File: src/rtl/rv32i_pkg.sv
// Shared RV32I opcode constants, forward-select codes and scoreboard types for the pipeline controller.
// No logic of its own; the forward-select helper is purely combinational.
// No flow control here; consumers decide when slots advance.
package rv32i_pkg;

    localparam logic [6:0] OPC_LUI    = 7'b0110111;
    localparam logic [6:0] OPC_AUIPC  = 7'b0010111;
    localparam logic [6:0] OPC_JAL    = 7'b1101111;
    localparam logic [6:0] OPC_JALR   = 7'b1100111;
    localparam logic [6:0] OPC_LOAD   = 7'b0000011;
    localparam logic [6:0] OPC_STORE  = 7'b0100011;
    localparam logic [6:0] OPC_BRANCH = 7'b1100011;
    localparam logic [6:0] OPC_OP     = 7'b0110011;

    localparam logic [1:0] FWD_NONE = 2'd0;
    localparam logic [1:0] FWD_EX   = 2'd1;
    localparam logic [1:0] FWD_MEM  = 2'd2;

    typedef enum logic [1:0] {
        ST_RUN      = 2'd0,
        ST_MEM_WAIT = 2'd1,
        ST_FLUSH    = 2'd2
    } ctrl_state_t;

    // rd is stored as x0 for instructions that do not write, so x0 never matches.
    typedef struct packed {
        logic       vld;
        logic [4:0] rd;
        logic       is_load;
        logic       is_mem;
    } sb_slot_t;

    localparam sb_slot_t SLOT_EMPTY = '0;

    function automatic logic [1:0] fwd_sel(input sb_slot_t ex, input sb_slot_t mem,
                                           input logic used, input logic [4:0] rs);
        logic [1:0] sel;
        sel = FWD_NONE;
        if (used && rs != 5'd0) begin
            if (ex.vld && !ex.is_load && ex.rd == rs)
                sel = FWD_EX;
            else if (mem.vld && mem.rd == rs)
                sel = FWD_MEM;
        end
        return sel;
    endfunction

endpackage

File: src/rtl/inst_decode_regs.sv
// Register-usage decode of the ID-stage instruction (sources used, destination written, memory class).
// Purely combinational, 0-cycle latency.
// No flow control; output follows inst every cycle.
module inst_decode_regs
    import rv32i_pkg::*;
(
    input  logic [31:0] inst,
    output logic        uses_rs1,
    output logic        uses_rs2,
    output logic        writes_rd,
    output logic        is_load,
    output logic        is_mem,
    output logic [4:0]  rs1,
    output logic [4:0]  rs2,
    output logic [4:0]  rd
);

    logic [6:0] opcode;
    logic       unused_bits;

    assign opcode      = inst[6:0];
    assign rd          = inst[11:7];
    assign rs1         = inst[19:15];
    assign rs2         = inst[24:20];
    assign unused_bits = ^{inst[31:25], inst[14:12]};

    assign uses_rs1  = !(opcode == OPC_LUI || opcode == OPC_AUIPC || opcode == OPC_JAL);
    assign uses_rs2  = (opcode == OPC_BRANCH) || (opcode == OPC_STORE) || (opcode == OPC_OP);
    assign writes_rd = !(opcode == OPC_STORE || opcode == OPC_BRANCH) && (rd != 5'd0);
    assign is_load   = (opcode == OPC_LOAD);
    assign is_mem    = (opcode == OPC_LOAD) || (opcode == OPC_STORE);

endmodule

File: src/rtl/pipeline_ctrl.sv
// Stall/flush/forward sequencer for the 5-stage RV32I core with a 2-slot (EX, MEM) destination scoreboard.
// Enables, bubbles, flushes and forward selects are combinational (0-cycle); state and counters update on clk.
// A MEM-stage access without dmem_ready freezes every pipeline register until memory completes.
module pipeline_ctrl
    import rv32i_pkg::*;
#(
    parameter int CNT_W     = 16,
    parameter int FLUSH_CYC = 1
) (
    input  logic             clk,
    input  logic             rst_n,
    input  logic [31:0]      id_inst,
    input  logic             id_valid,
    input  logic             ex_taken,
    input  logic             dmem_ready,
    output logic             pc_en,
    output logic             if_id_en,
    output logic             id_ex_en,
    output logic             ex_mem_en,
    output logic             if_id_fl,
    output logic             id_ex_bub,
    output logic [1:0]       fwd_rs1,
    output logic [1:0]       fwd_rs2,
    output logic [CNT_W-1:0] stall_cnt,
    output logic [CNT_W-1:0] flush_cnt
);

    localparam logic [1:0]       SQUASH_INIT = (FLUSH_CYC > 0) ? 2'(FLUSH_CYC - 1) : 2'd0;
    localparam logic [CNT_W-1:0] CNT_MAX     = '1;

    logic        uses_rs1, uses_rs2, writes_rd, is_load, is_mem;
    logic [4:0]  rs1, rs2, rd;

    sb_slot_t    id_slot, ex_slot, mem_slot;
    ctrl_state_t state, state_nxt;
    logic [1:0]  squash_cnt, squash_nxt;
    logic        mem_hold, ex_hit_rs1, ex_hit_rs2, load_use;

    inst_decode_regs u_decode (
        .inst      (id_inst),
        .uses_rs1  (uses_rs1),
        .uses_rs2  (uses_rs2),
        .writes_rd (writes_rd),
        .is_load   (is_load),
        .is_mem    (is_mem),
        .rs1       (rs1),
        .rs2       (rs2),
        .rd        (rd)
    );

    always_comb begin
        id_slot         = SLOT_EMPTY;
        id_slot.vld     = id_valid;
        id_slot.rd      = writes_rd ? rd : 5'd0;
        id_slot.is_load = is_load;
        id_slot.is_mem  = is_mem;
    end

    assign mem_hold   = mem_slot.vld && mem_slot.is_mem && !dmem_ready;
    assign ex_hit_rs1 = uses_rs1 && (rs1 != 5'd0) && (ex_slot.rd == rs1);
    assign ex_hit_rs2 = uses_rs2 && (rs2 != 5'd0) && (ex_slot.rd == rs2);
    assign load_use   = ex_slot.vld && ex_slot.is_load && id_valid && (ex_hit_rs1 || ex_hit_rs2);

    assign fwd_rs1 = fwd_sel(ex_slot, mem_slot, uses_rs1, rs1);
    assign fwd_rs2 = fwd_sel(ex_slot, mem_slot, uses_rs2, rs2);

    // MEM_WAIT shares RUN's rules: its slots are frozen, so mem_hold reduces to !dmem_ready.
    always_comb begin
        state_nxt  = state;
        squash_nxt = squash_cnt;
        pc_en      = 1'b1;
        if_id_en   = 1'b1;
        id_ex_en   = 1'b1;
        ex_mem_en  = 1'b1;
        if_id_fl   = 1'b0;
        id_ex_bub  = 1'b0;
        if (rst_n) begin
            case (state)
                ST_RUN, ST_MEM_WAIT: begin
                    state_nxt = ST_RUN;
                    if (mem_hold) begin
                        pc_en     = 1'b0;
                        if_id_en  = 1'b0;
                        id_ex_en  = 1'b0;
                        ex_mem_en = 1'b0;
                        state_nxt = ST_MEM_WAIT;
                    end else if (ex_taken) begin
                        if_id_fl  = 1'b1;
                        id_ex_bub = 1'b1;
                        if (FLUSH_CYC > 0) begin
                            state_nxt  = ST_FLUSH;
                            squash_nxt = SQUASH_INIT;
                        end
                    end else if (load_use) begin
                        pc_en     = 1'b0;
                        if_id_en  = 1'b0;
                        id_ex_bub = 1'b1;
                    end
                end
                ST_FLUSH: begin
                    if_id_fl = 1'b1;
                    if (ex_taken)
                        squash_nxt = SQUASH_INIT;
                    else if (squash_cnt == 2'd0)
                        state_nxt = ST_RUN;
                    else
                        squash_nxt = squash_cnt - 2'd1;
                end
                default: state_nxt = ST_RUN;
            endcase
        end
    end

    always_ff @(posedge clk or negedge rst_n) begin
        if (!rst_n) begin
            state      <= ST_RUN;
            squash_cnt <= 2'd0;
            ex_slot    <= SLOT_EMPTY;
            mem_slot   <= SLOT_EMPTY;
        end else begin
            state      <= state_nxt;
            squash_cnt <= squash_nxt;
            if (ex_mem_en) begin
                mem_slot <= ex_slot;
                ex_slot  <= (id_valid && !id_ex_bub && !if_id_fl) ? id_slot : SLOT_EMPTY;
            end
        end
    end

    always_ff @(posedge clk or negedge rst_n) begin
        if (!rst_n) begin
            stall_cnt <= '0;
            flush_cnt <= '0;
        end else begin
            if (!pc_en && stall_cnt != CNT_MAX)
                stall_cnt <= stall_cnt + CNT_W'(1);
            if (if_id_fl && flush_cnt != CNT_MAX)
                flush_cnt <= flush_cnt + CNT_W'(1);
        end
    end

endmodule
File: config.mk
export PLATFORM = ihp-sg13g2
export DESIGN_NAME = pipeline_ctrl
export DESIGN_NICKNAME = d
export VERILOG_FILES = /design/src/rtl/rv32i_pkg.sv /design/src/rtl/inst_decode_regs.sv /design/src/rtl/pipeline_ctrl.sv
export SDC_FILE = /design/constraint.sdc
export NUM_CORES = 1
export LEC_CHECK = 0
export BUFFER_PORTS_ARGS = -buffer_cell sg13g2_buf_2
export CAP_MARGIN = 20
export CORE_UTILIZATION = 49
export CTS_BUF_LIST = sg13g2_buf_8
export DETAILED_ROUTE_END_ITERATION = 16
export HOLD_SLACK_MARGIN = 0.06
export PLACE_DENSITY_LB_ADDON = 0.25
export SETUP_SLACK_MARGIN = 0.15
export SKIP_LAST_GASP = 1
export SLEW_MARGIN = 10
export SYNTH_ARGS = -nofsm -noshare
export SYNTH_HDL_FRONTEND = slang
export SYNTH_SLANG_ARGS = --single-unit
export TNS_END_PERCENT = 20
File: constraint.sdc
create_clock -name clk -period 1.2 [get_ports clk]
set_input_delay 0.18 -clock clk [delete_from_list [all_inputs] [get_ports clk]]
set_output_delay 0.18 -clock clk [all_outputs]
set_load 0.03 [all_outputs]
==> run metrics, run 1 <==
status=complete, but fails checks; failing checks=negative setup slack; Metal4 WL post-DR=175 microns; maximum vdd drop=8560 uV; CTS H-tree lvls=3; initial core utilization=50.2%; total chip power=4.41 mW; Post-Syn Instances=283; Setup violations, final=47; Core Box Area=9810 sq um; Max transition margin=91.2%; Fillers=514; vias=2468; Critical Setup Path Class=flop to primary output; Post-DRT Antenna Nets=0; CTS tree=done; max-cap viol count=0; GR Util Metal2=19.1%; Ant. Diodes=0; final core utilization=67.6%; Max Slew Vio Count=0; Finished Layout Cells=464; Final min period=1.45 ns; share of cells above drive strength 1=24.1%; Tightest Pin Transition=0.221 ns; count leader, synth=dfrbpq_1; pwr/cell area=665 nW/um^2; gr ovfl total=0; residual DRC count=0; fmax=689 MHz; mux contribution to synthesized area=2.94%; Top FF cell, synth=dfrbpq_1; initial antenna violation count=0; register area=2510 sq um; type of element capturing the critical path=primary output; Area contributors post-synth=dfrbpq_1 51%, xnor2_1 7.4%, xor2_1 6.2%; Fin. Hold Viols=0; Metal2 WL=5560 microns; WL per Instance=21.0 microns; worst hold path depth=3; max-fanout violation count=0; Seq/Total Area, Yosys=50.7%; WHS=0.182 ns; Syn. warnings=1; critical path arrival=1.27 ns; DR pass1 iterations=4; worst-path fanout max=4; cts hold-fix bufs=0; vias in the first global route=2531; Critical R2R Capture=stall_cnt[13]; grt Metal3 use=11.4%; RR Startpoint=ex_slot[6]; Top Usage Layer GRT=Metal2; compound-cell area share of the yosys netlist=4.75%; n_taps=0; die height=135 microns; syn_nets=320; post-synthesis instance area=4930 sq um; r2r setup slk=-0.22 ns; R2R depth=8; 1st-iter DRT viols=129; first-pass GRT wire length=15100 microns; Hold Crit Endpoint=ex_slot[5]; largest net degree at the start of global routing=9; CTS clk-pin slew, worst paths=0.03 ns; Metal4 Usage GRT=0%; Leakage=232 nW; I/O Pins=79; Port Buffers=68; Root Buffer=buf_8; hold_sp=id_inst[10]; crit path launch type=flop; clk sink count=51; Fin Clk Skew=0.00453 ns; Worst Hold Class=input pin to flop; total die area=18300 sq um; area grow syn2layout=34.6%; worst skew pair latency=0.18 ns; GP Congestion=0.522; Via density=5.32; Avg Cell Area, Syn=17.4 sq um; Critical Path RT=1.02 ns; XOR/XNOR share of the synthesized area=13.5%; WL Metal3=4020 microns; most frequent cells after synthesis=51 x dfrbpq_1, 30 x nand2_1, 25 x xnor2_1; Rows=26; total track usage=7.41%; simple-gate share of the synthesized area=25.4%; TritonCTS Buffers=9; RSZ-0062 raised after global routing=yes; final worst path period share=121%; main combinational cell family by area after synthesis=simple AND/OR/NAND/NOR gates; Final WS setup=-0.251 ns; dpl hpwl=7740 microns; Max clock buf depth=2; Die Width=135 microns; share of the synthesized area in the top cell type=50.7%; footprint of the multi-input gates=2360 sq um; final WL=9760 microns; Synth cell types=31; Place WS=-0.275 ns; nets=498; cell taking the most area after synthesis=dfrbpq_1; placed cells=435; post-synthesis register bit count=51
-- critical path: stages (launching register included) --
cell and delay (ns):
dfrbpq_2 0.20, xor2_1 0.11, nor3_2 0.11, nand3_1 0.15, buf_1 0.11, buf_2 0.09
buf_1 0.08, nor3_2 0.11, buf_2 0.14
-- flip-flops by register name (all words and copies together) (netlist names) --
| signal | cells |
|---|---|
| state | 2 |
| stall_cnt | 16 |
| mem_slot | 7 |
| flush_cnt | 16 |
| squash_cnt | 2 |
| ex_slot | 8 |
-- how the worst max path moves through the flow --
stage | from | endpoint | slack, ns | depth (start not counted)
2_1_floorplan | flush_cnt[0] | flush_cnt[9] | -0.18 | 8
5_1_grt | ex_slot[2] | if_id_en | -0.37 | 7
3_5_place_dp | id_inst[19] | stall_cnt[11] | -0.27 | 9
4_1_cts | ex_slot[2] | pc_en | -0.21 | 7
6_report | ex_slot[2] | fwd_rs1[0] | -0.25 | 8
3_3_place_gp | id_inst[19] | stall_cnt[11] | -0.19 | 9
-- area by class of cell --
type / count / area share [%]
inverter: 12 / 0.984
multi-input combinational: 214 / 35.6
timing repair buffer: 173 / 21.9
sequential: 51 / 37.9
clock inverter: 5 / 0.410
clock buffer: 9 / 3.20
-- through the flow --
step | setup TNS, ns | instance area (sq um)
6_report | -5.97 | 6640
5_1_grt | -10.38 | 6640
4_1_cts | -3.80 | 6540
3_5_place_dp | -5.95 | 6160
3_3_place_gp | -4.55 | 6160
2_1_floorplan | -4.05 | 4940
-- kinds of logic after synthesis --
| group | count (synthesis) |
|---|---|
| AO/OA/AOI/OAI | 24 |
| multiplexers | 8 |
| XOR/XNOR | 46 |
| AND/OR/NAND/NOR | 136 |
| buffers and inverters | 18 |
| flip-flops | 51 |
-- metal layers --
| layer | share of wire, % | vias to the layer above |
|---|---|---|
| Metal2 | 57 | 1063 |
| Metal5 | 0 | - |
| Metal3 | 41 | 41 |
| Metal4 | 1.8 | 0 |
| Metal1 | - | 1364 |
-- cells in the final DEF, fill, tap and decap left out --
cell      synthesis  layout
buf_1             3      98
nand4_1           7       7
nor3_2            3       9
nor4_2            1       1
nand3_1          19      19
nor2_2            0       2
a22oi_1           1       1
and3_1            3       3
nor4_1            6       6
nor3_1           15       9
inv_1            12      17
nor2_1           21      19
and3_2            1       1
nand2_1          30      26
nand3b_1          1       1
nor2b_2           1       1
nand2b_1         11      11
and2_1            8       8
and4_2            1       1
nand2_2           0       4
nor2b_1           2       2
and4_1            4       4
dfrbpq_2          0       9
or2_1             2       2
o21ai_1          15      15
mux2_1            8       8
xor2_1           21      21
buf_4             1       1
a21o_1            4       4
buf_8             1      13
xnor2_1          25      25
dfrbpq_1         51      42
buf_2             1      70
a21oi_1           4       4
-- timing repair --
item,in CTS,in global routing
pin swaps,16,12
setup buffers,6,9
setup endpoints to repair,50,55
gates resized for setup,15,8
-- power by group --
| group | switching [mW] | total [mW] | internal (mW) |
|---|---|---|---|
| Sequential | 0.0774 | 2.62 | 2.54 |
| Combinational | 0.445 | 0.809 | 0.364 |
| Clock | 0.419 | 0.983 | 0.564 |
No activity file was read; power rests on OpenSTA's default activity.
==> inputs of run 2 (changes only) <==
--- a/config.mk
+++ b/config.mk
@@ -5,11 +5,10 @@
 export SDC_FILE = /design/constraint.sdc
 export NUM_CORES = 1
 export LEC_CHECK = 0
-export BUFFER_PORTS_ARGS = -buffer_cell sg13g2_buf_2
-export CAP_MARGIN = 20
-export CORE_UTILIZATION = 49
+export CORE_UTILIZATION = 57
 export CTS_BUF_LIST = sg13g2_buf_8
 export DETAILED_ROUTE_END_ITERATION = 16
+export DONT_BUFFER_PORTS = 1
 export HOLD_SLACK_MARGIN = 0.06
 export PLACE_DENSITY_LB_ADDON = 0.25
 export SETUP_SLACK_MARGIN = 0.15
==> run 2 against run 1 <==
The run still ends with negative setup slack unresolved. Clock skew shrank 0.0027 ns. Sequential cell count unchanged. Critical path type unchanged. Hold slack got worse by 0.074 ns. Highest routed layer is now Metal5.
==> run metrics, run 2 (same netlist as run 1, synthesis figures left out) <==
Tightest Pin Transition=0.239 ns; n_taps=0; Critical Setup Path Class=flop to primary output; type of element capturing the critical path=primary output; Core Box Area=8400 sq um; Max clock buf depth=2; Finished Layout Cells=385; share of cells above drive strength 1=15.1%; initial core utilization=58.7%; Port Buffers=0; commonest non-fill, non-tap cell in the layout=buf_1; commonest non-fill, non-tap cells in the layout=73 x buf_1, 42 x dfrbpq_1, 28 x nand2_1; area grow syn2layout=23.3%; Root Buffer=buf_8; fmax=687 MHz; final core utilization=72.3%; Largest regs=flush_cnt (16), stall_cnt (16), ex_slot (8); CTS tree=done; GP Congestion=0.513; nets=419; WL per Instance=25.1 microns; Critical Path RT=1.02 ns; final worst path period share=121%; Via density=5.96; cts hold-fix bufs=0; 1st-iter DRT viols=158; vias=2295; placed cells=360; CTS H-tree lvls=3; total track usage=8.37%; CTS clk-pin slew, worst paths=0.03 ns; Final WS setup=-0.256 ns; I/O Pins=79; first-pass GRT wire length=15200 microns; Place WS=-0.186 ns; failing checks=negative setup slack; Ant. Diodes=0; Fin Clk Skew=0.00180 ns; Worst Hold Class=input pin to asynchronous set/reset pin; status=complete, but fails checks; pwr/cell area=704 nW/um^2; clk sink count=51; Max transition margin=90.5%; max-cap viol count=0; Fillers=373; worst skew pair latency=0.17 ns; final WL=9670 microns; max-fanout violation count=0; vias in the first global route=2403; largest net degree at the start of global routing=56; crit path launch type=flop; Fin. Hold Viols=0; Rows=24; DR pass1 iterations=4; Leakage=186 nW; gr ovfl total=0; die height=128 microns; TritonCTS Buffers=9; RSZ-0062 raised after global routing=yes; maximum vdd drop=5020 uV; dpl hpwl=7160 microns; residual DRC count=0; initial antenna violation count=0; total die area=16400 sq um; worst-path fanout max=4; Max Slew Vio Count=0; Setup violations, final=47; Die Width=128 microns; Final min period=1.46 ns; critical path arrival=1.28 ns; Post-DRT Antenna Nets=0
[run 2: cell types whose count changed in the layout (fill, tap and decap cells not counted), sizes merged]
cell  change
buf      -79
[run 2: layout make-up]
type,instances,area (sq um),area share (%)
clock inverter,5,27.2,0.448
clock buffer,9,212,3.49
timing repair buffer,94,887,14.6
inverter,12,65.3,1.07
multi-input combinational,214,2370,39.0
sequential,51,2510,41.4
[run 2: repair_timing]
action,in CTS,in global routing
gates resized for setup,26,8
setup buffers,7,4
setup endpoints to repair,50,50
pin swaps,13,7
[run 2: power breakdown]
group | switching [mW] | internal (mW)
logic | 0.387 | 0.284
clock network | 0.413 | 0.564
registers | 0.0805 | 2.55
[run 2: final timing paths]
| path | startpoint | endpoint | slack, ns | cells after the start |
|---|---|---|---|---|
| worst max-delay path | ex_slot[2] | if_id_en | -0.26 | 8 |
| worst min-delay path | rst_n | stall_cnt[5] | 0.11 | 0 |
| worst max register to register | ex_slot[2] | stall_cnt[9] | -0.21 | 9 |
| worst min register to register | ex_slot[0] | ex_slot[0] | 0.29 | 2 |
| max in group asynchronous | rst_n | flush_cnt[11] | 1.05 | 0 |
| min in group clk | id_valid | ex_slot[0] | 0.11 | 2 |
[run 2: layer usage]
layer | up-vias | wire length, microns | global-route usage, %
Metal2 | 1045 | 5610 | 22.4
Metal5 | - | 13 | 0
Metal3 | 44 | 3890 | 12.3
Metal1 | 1204 | - | -
Metal4 | 2 | 155 | 0
[run 2: critical path, stage by stage, from the launching register on]
cell and delay [ns]:
dfrbpq_2 0.21, xor2_1 0.14, nor3_2 0.08, nand3_1 0.14
nor4_2 0.18, or2_1 0.12, buf_1 0.08, nand2_2 0.06
buf_8 0.10
[run 2: through the flow]
stage	power, mW	cell area, sq um	hold WS, ns	setup TNS (ns)
5_1_grt	4.44	6080	0.103	-11.66
3_5_place_dp	3.26	5550	0.278	-3.94
4_1_cts	4.27	6000	0.106	-6.95
6_report	4.28	6080	0.108	-6.55
2_1_floorplan	3.07	4940	0.256	-4.05
3_3_place_gp	3.23	5550	0.266	-2.92
==> inputs of run 3 (changes only) <==
--- a/config.mk
+++ b/config.mk
@@ -5,8 +5,7 @@
 export SDC_FILE = /design/constraint.sdc
 export NUM_CORES = 1
 export LEC_CHECK = 0
-export CORE_UTILIZATION = 57
-export CTS_BUF_LIST = sg13g2_buf_8
+export CORE_UTILIZATION = 56
 export DETAILED_ROUTE_END_ITERATION = 16
 export DONT_BUFFER_PORTS = 1
 export HOLD_SLACK_MARGIN = 0.06
==> run 3 against run 2 <==
The run still ends with negative setup slack unresolved. Combinational power fell by 1%. Wire length fell by 3.3%. Core utilization fell by 0.42 points. Clock skew is 0.0062 ns higher. Highest routed layer is now Metal4. Final area hardly changed. Critical path depth did not move. Power decreased by 8.1%. Maximum frequency is 5.0% lower. Non-clock buffer count rose by 6. Largest cell class unchanged. Hold slack worse by 0.060 ns.
==> run metrics, run 3 (same netlist as run 1, synthesis figures left out) <==
status=complete, but fails checks; failing checks=negative setup slack; placed cells=360; max-cap viol count=0; WL per Instance=23.9 microns; worst skew pair latency=0.24 ns; die height=129 microns; Setup violations, final=50; vias in the first global route=2306; Max Slew Vio Count=0; Leakage=185 nW; WHS=0.0473 ns; critical path arrival=1.35 ns; initial antenna violation count=0; vias=2315; Largest regs=flush_cnt (16), stall_cnt (16), ex_slot (8); Ant. Diodes=0; Post-DP Area=5530 sq um; crit path launch type=flop; Final min period=1.53 ns; CTS H-tree lvls=3; largest net degree at the start of global routing=51; Finished Layout Cells=391; commonest non-fill, non-tap cell in the layout=buf_1; CP max stage delay=0.21 ns; Critical Setup Path Class=flop to primary output; final core utilization=71.9%; final worst path period share=128%; n_taps=0; Critical R2R Capture=stall_cnt[13]; Crit path max-delay family=simple AND/OR/NAND/NOR gates; CP startpoint=ex_slot[6]; area grow syn2layout=23.2%; Post-DRT Antenna Nets=0; type of element capturing the critical path=primary output; total die area=16600 sq um; CTS clk-pin slew, worst paths=0.05 ns; 1st-iter DRT viols=192; commonest non-fill, non-tap cells in the layout=74 x buf_1, 42 x dfrbpq_1, 28 x nand2_1; DR pass1 iterations=4; max-fanout violation count=0; clk sink count=51; Critical Path RT=1.02 ns; total track usage=8.08%; TritonCTS Buffers=9; WP buf/inv=2; Tightest Pin Transition=0.222 ns; r2r setup slk=-0.31 ns; RR Startpoint=ex_slot[6]; Final Cell Area=6070 sq um; slowest CP cell=dfrbpq_2; CTS tree=done; worst-path fanout max=3; Max clock buf depth=2; Fin Clk Skew=0.00802 ns; fmax=652 MHz; share of cells above drive strength 1=13.8%; Die Width=129 microns; Via density=5.92; R2R depth=10; GP Congestion=0.523; RSZ-0062 raised after global routing=yes; residual DRC count=0; Max transition margin=91.1%; initial core utilization=58.4%; Core Box Area=8450 sq um; I/O Pins=79; Place WS=-0.184 ns; Worst Hold Class=input pin to asynchronous set/reset pin; total chip power=3.93 mW; crit-path cells=xor2_1 > nor3_2 > nand3_1 > nor4_2 > or2_1 > buf_1 > nand2_2 > buf_8; gr ovfl total=0; Port Buffers=0; pwr/cell area=647 nW/um^2; final WL=9350 microns; Rows=24; Final WS setup=-0.333 ns; Fin. Hold Viols=0; dpl hpwl=7080 microns; first-pass GRT wire length=14700 microns; Root Buffer=buf_4; Setup TNS=-5.91 ns; nets=425; maximum vdd drop=8350 uV
## run 3: worst max-delay path by stage
stage	endpoint	slack [ns]	cells past startpoint
after CTS	if_id_en	-0.35	8
after global placement	stall_cnt[11]	-0.13	8
after global routing	if_id_en	-0.44	8
after floorplan	flush_cnt[9]	-0.18	8
after detailed placement	stall_cnt[3]	-0.18	8
final	if_id_en	-0.33	8
## run 3: final cells by class
class,count,area (sq um)
timing repair buffer,100,965
sequential,51,2510
multi-input combinational,214,2370
clock inverter,5,27.2
clock buffer,9,131
fill,390,2380
inverter,12,65.3
## run 3: timing repair
item | 4_1_cts | 5_1_grt
pin swaps | 8 | 16
hold buffers | 7 | 2
endpoints found under the hold margin | 14 | 2
setup endpoints to repair | 55 | 56
setup buffers | 5 | 3
gates resized for setup | 18 | 13
## run 3: metal layers
metal   routed length, microns  up-vias  global-route usage (%)
Metal1                       -     1217                       -
Metal3                    3740       74                    11.2
Metal2                    5240     1024                    22.2
Metal4                     372        0                   0.259
Metal5                       0        -                       0
## run 3: report_power, final
group	switching, mW	internal (mW)
combinational	0.380	0.280
clock	0.363	0.289
sequential	0.0802	2.54
total	0.823	3.10
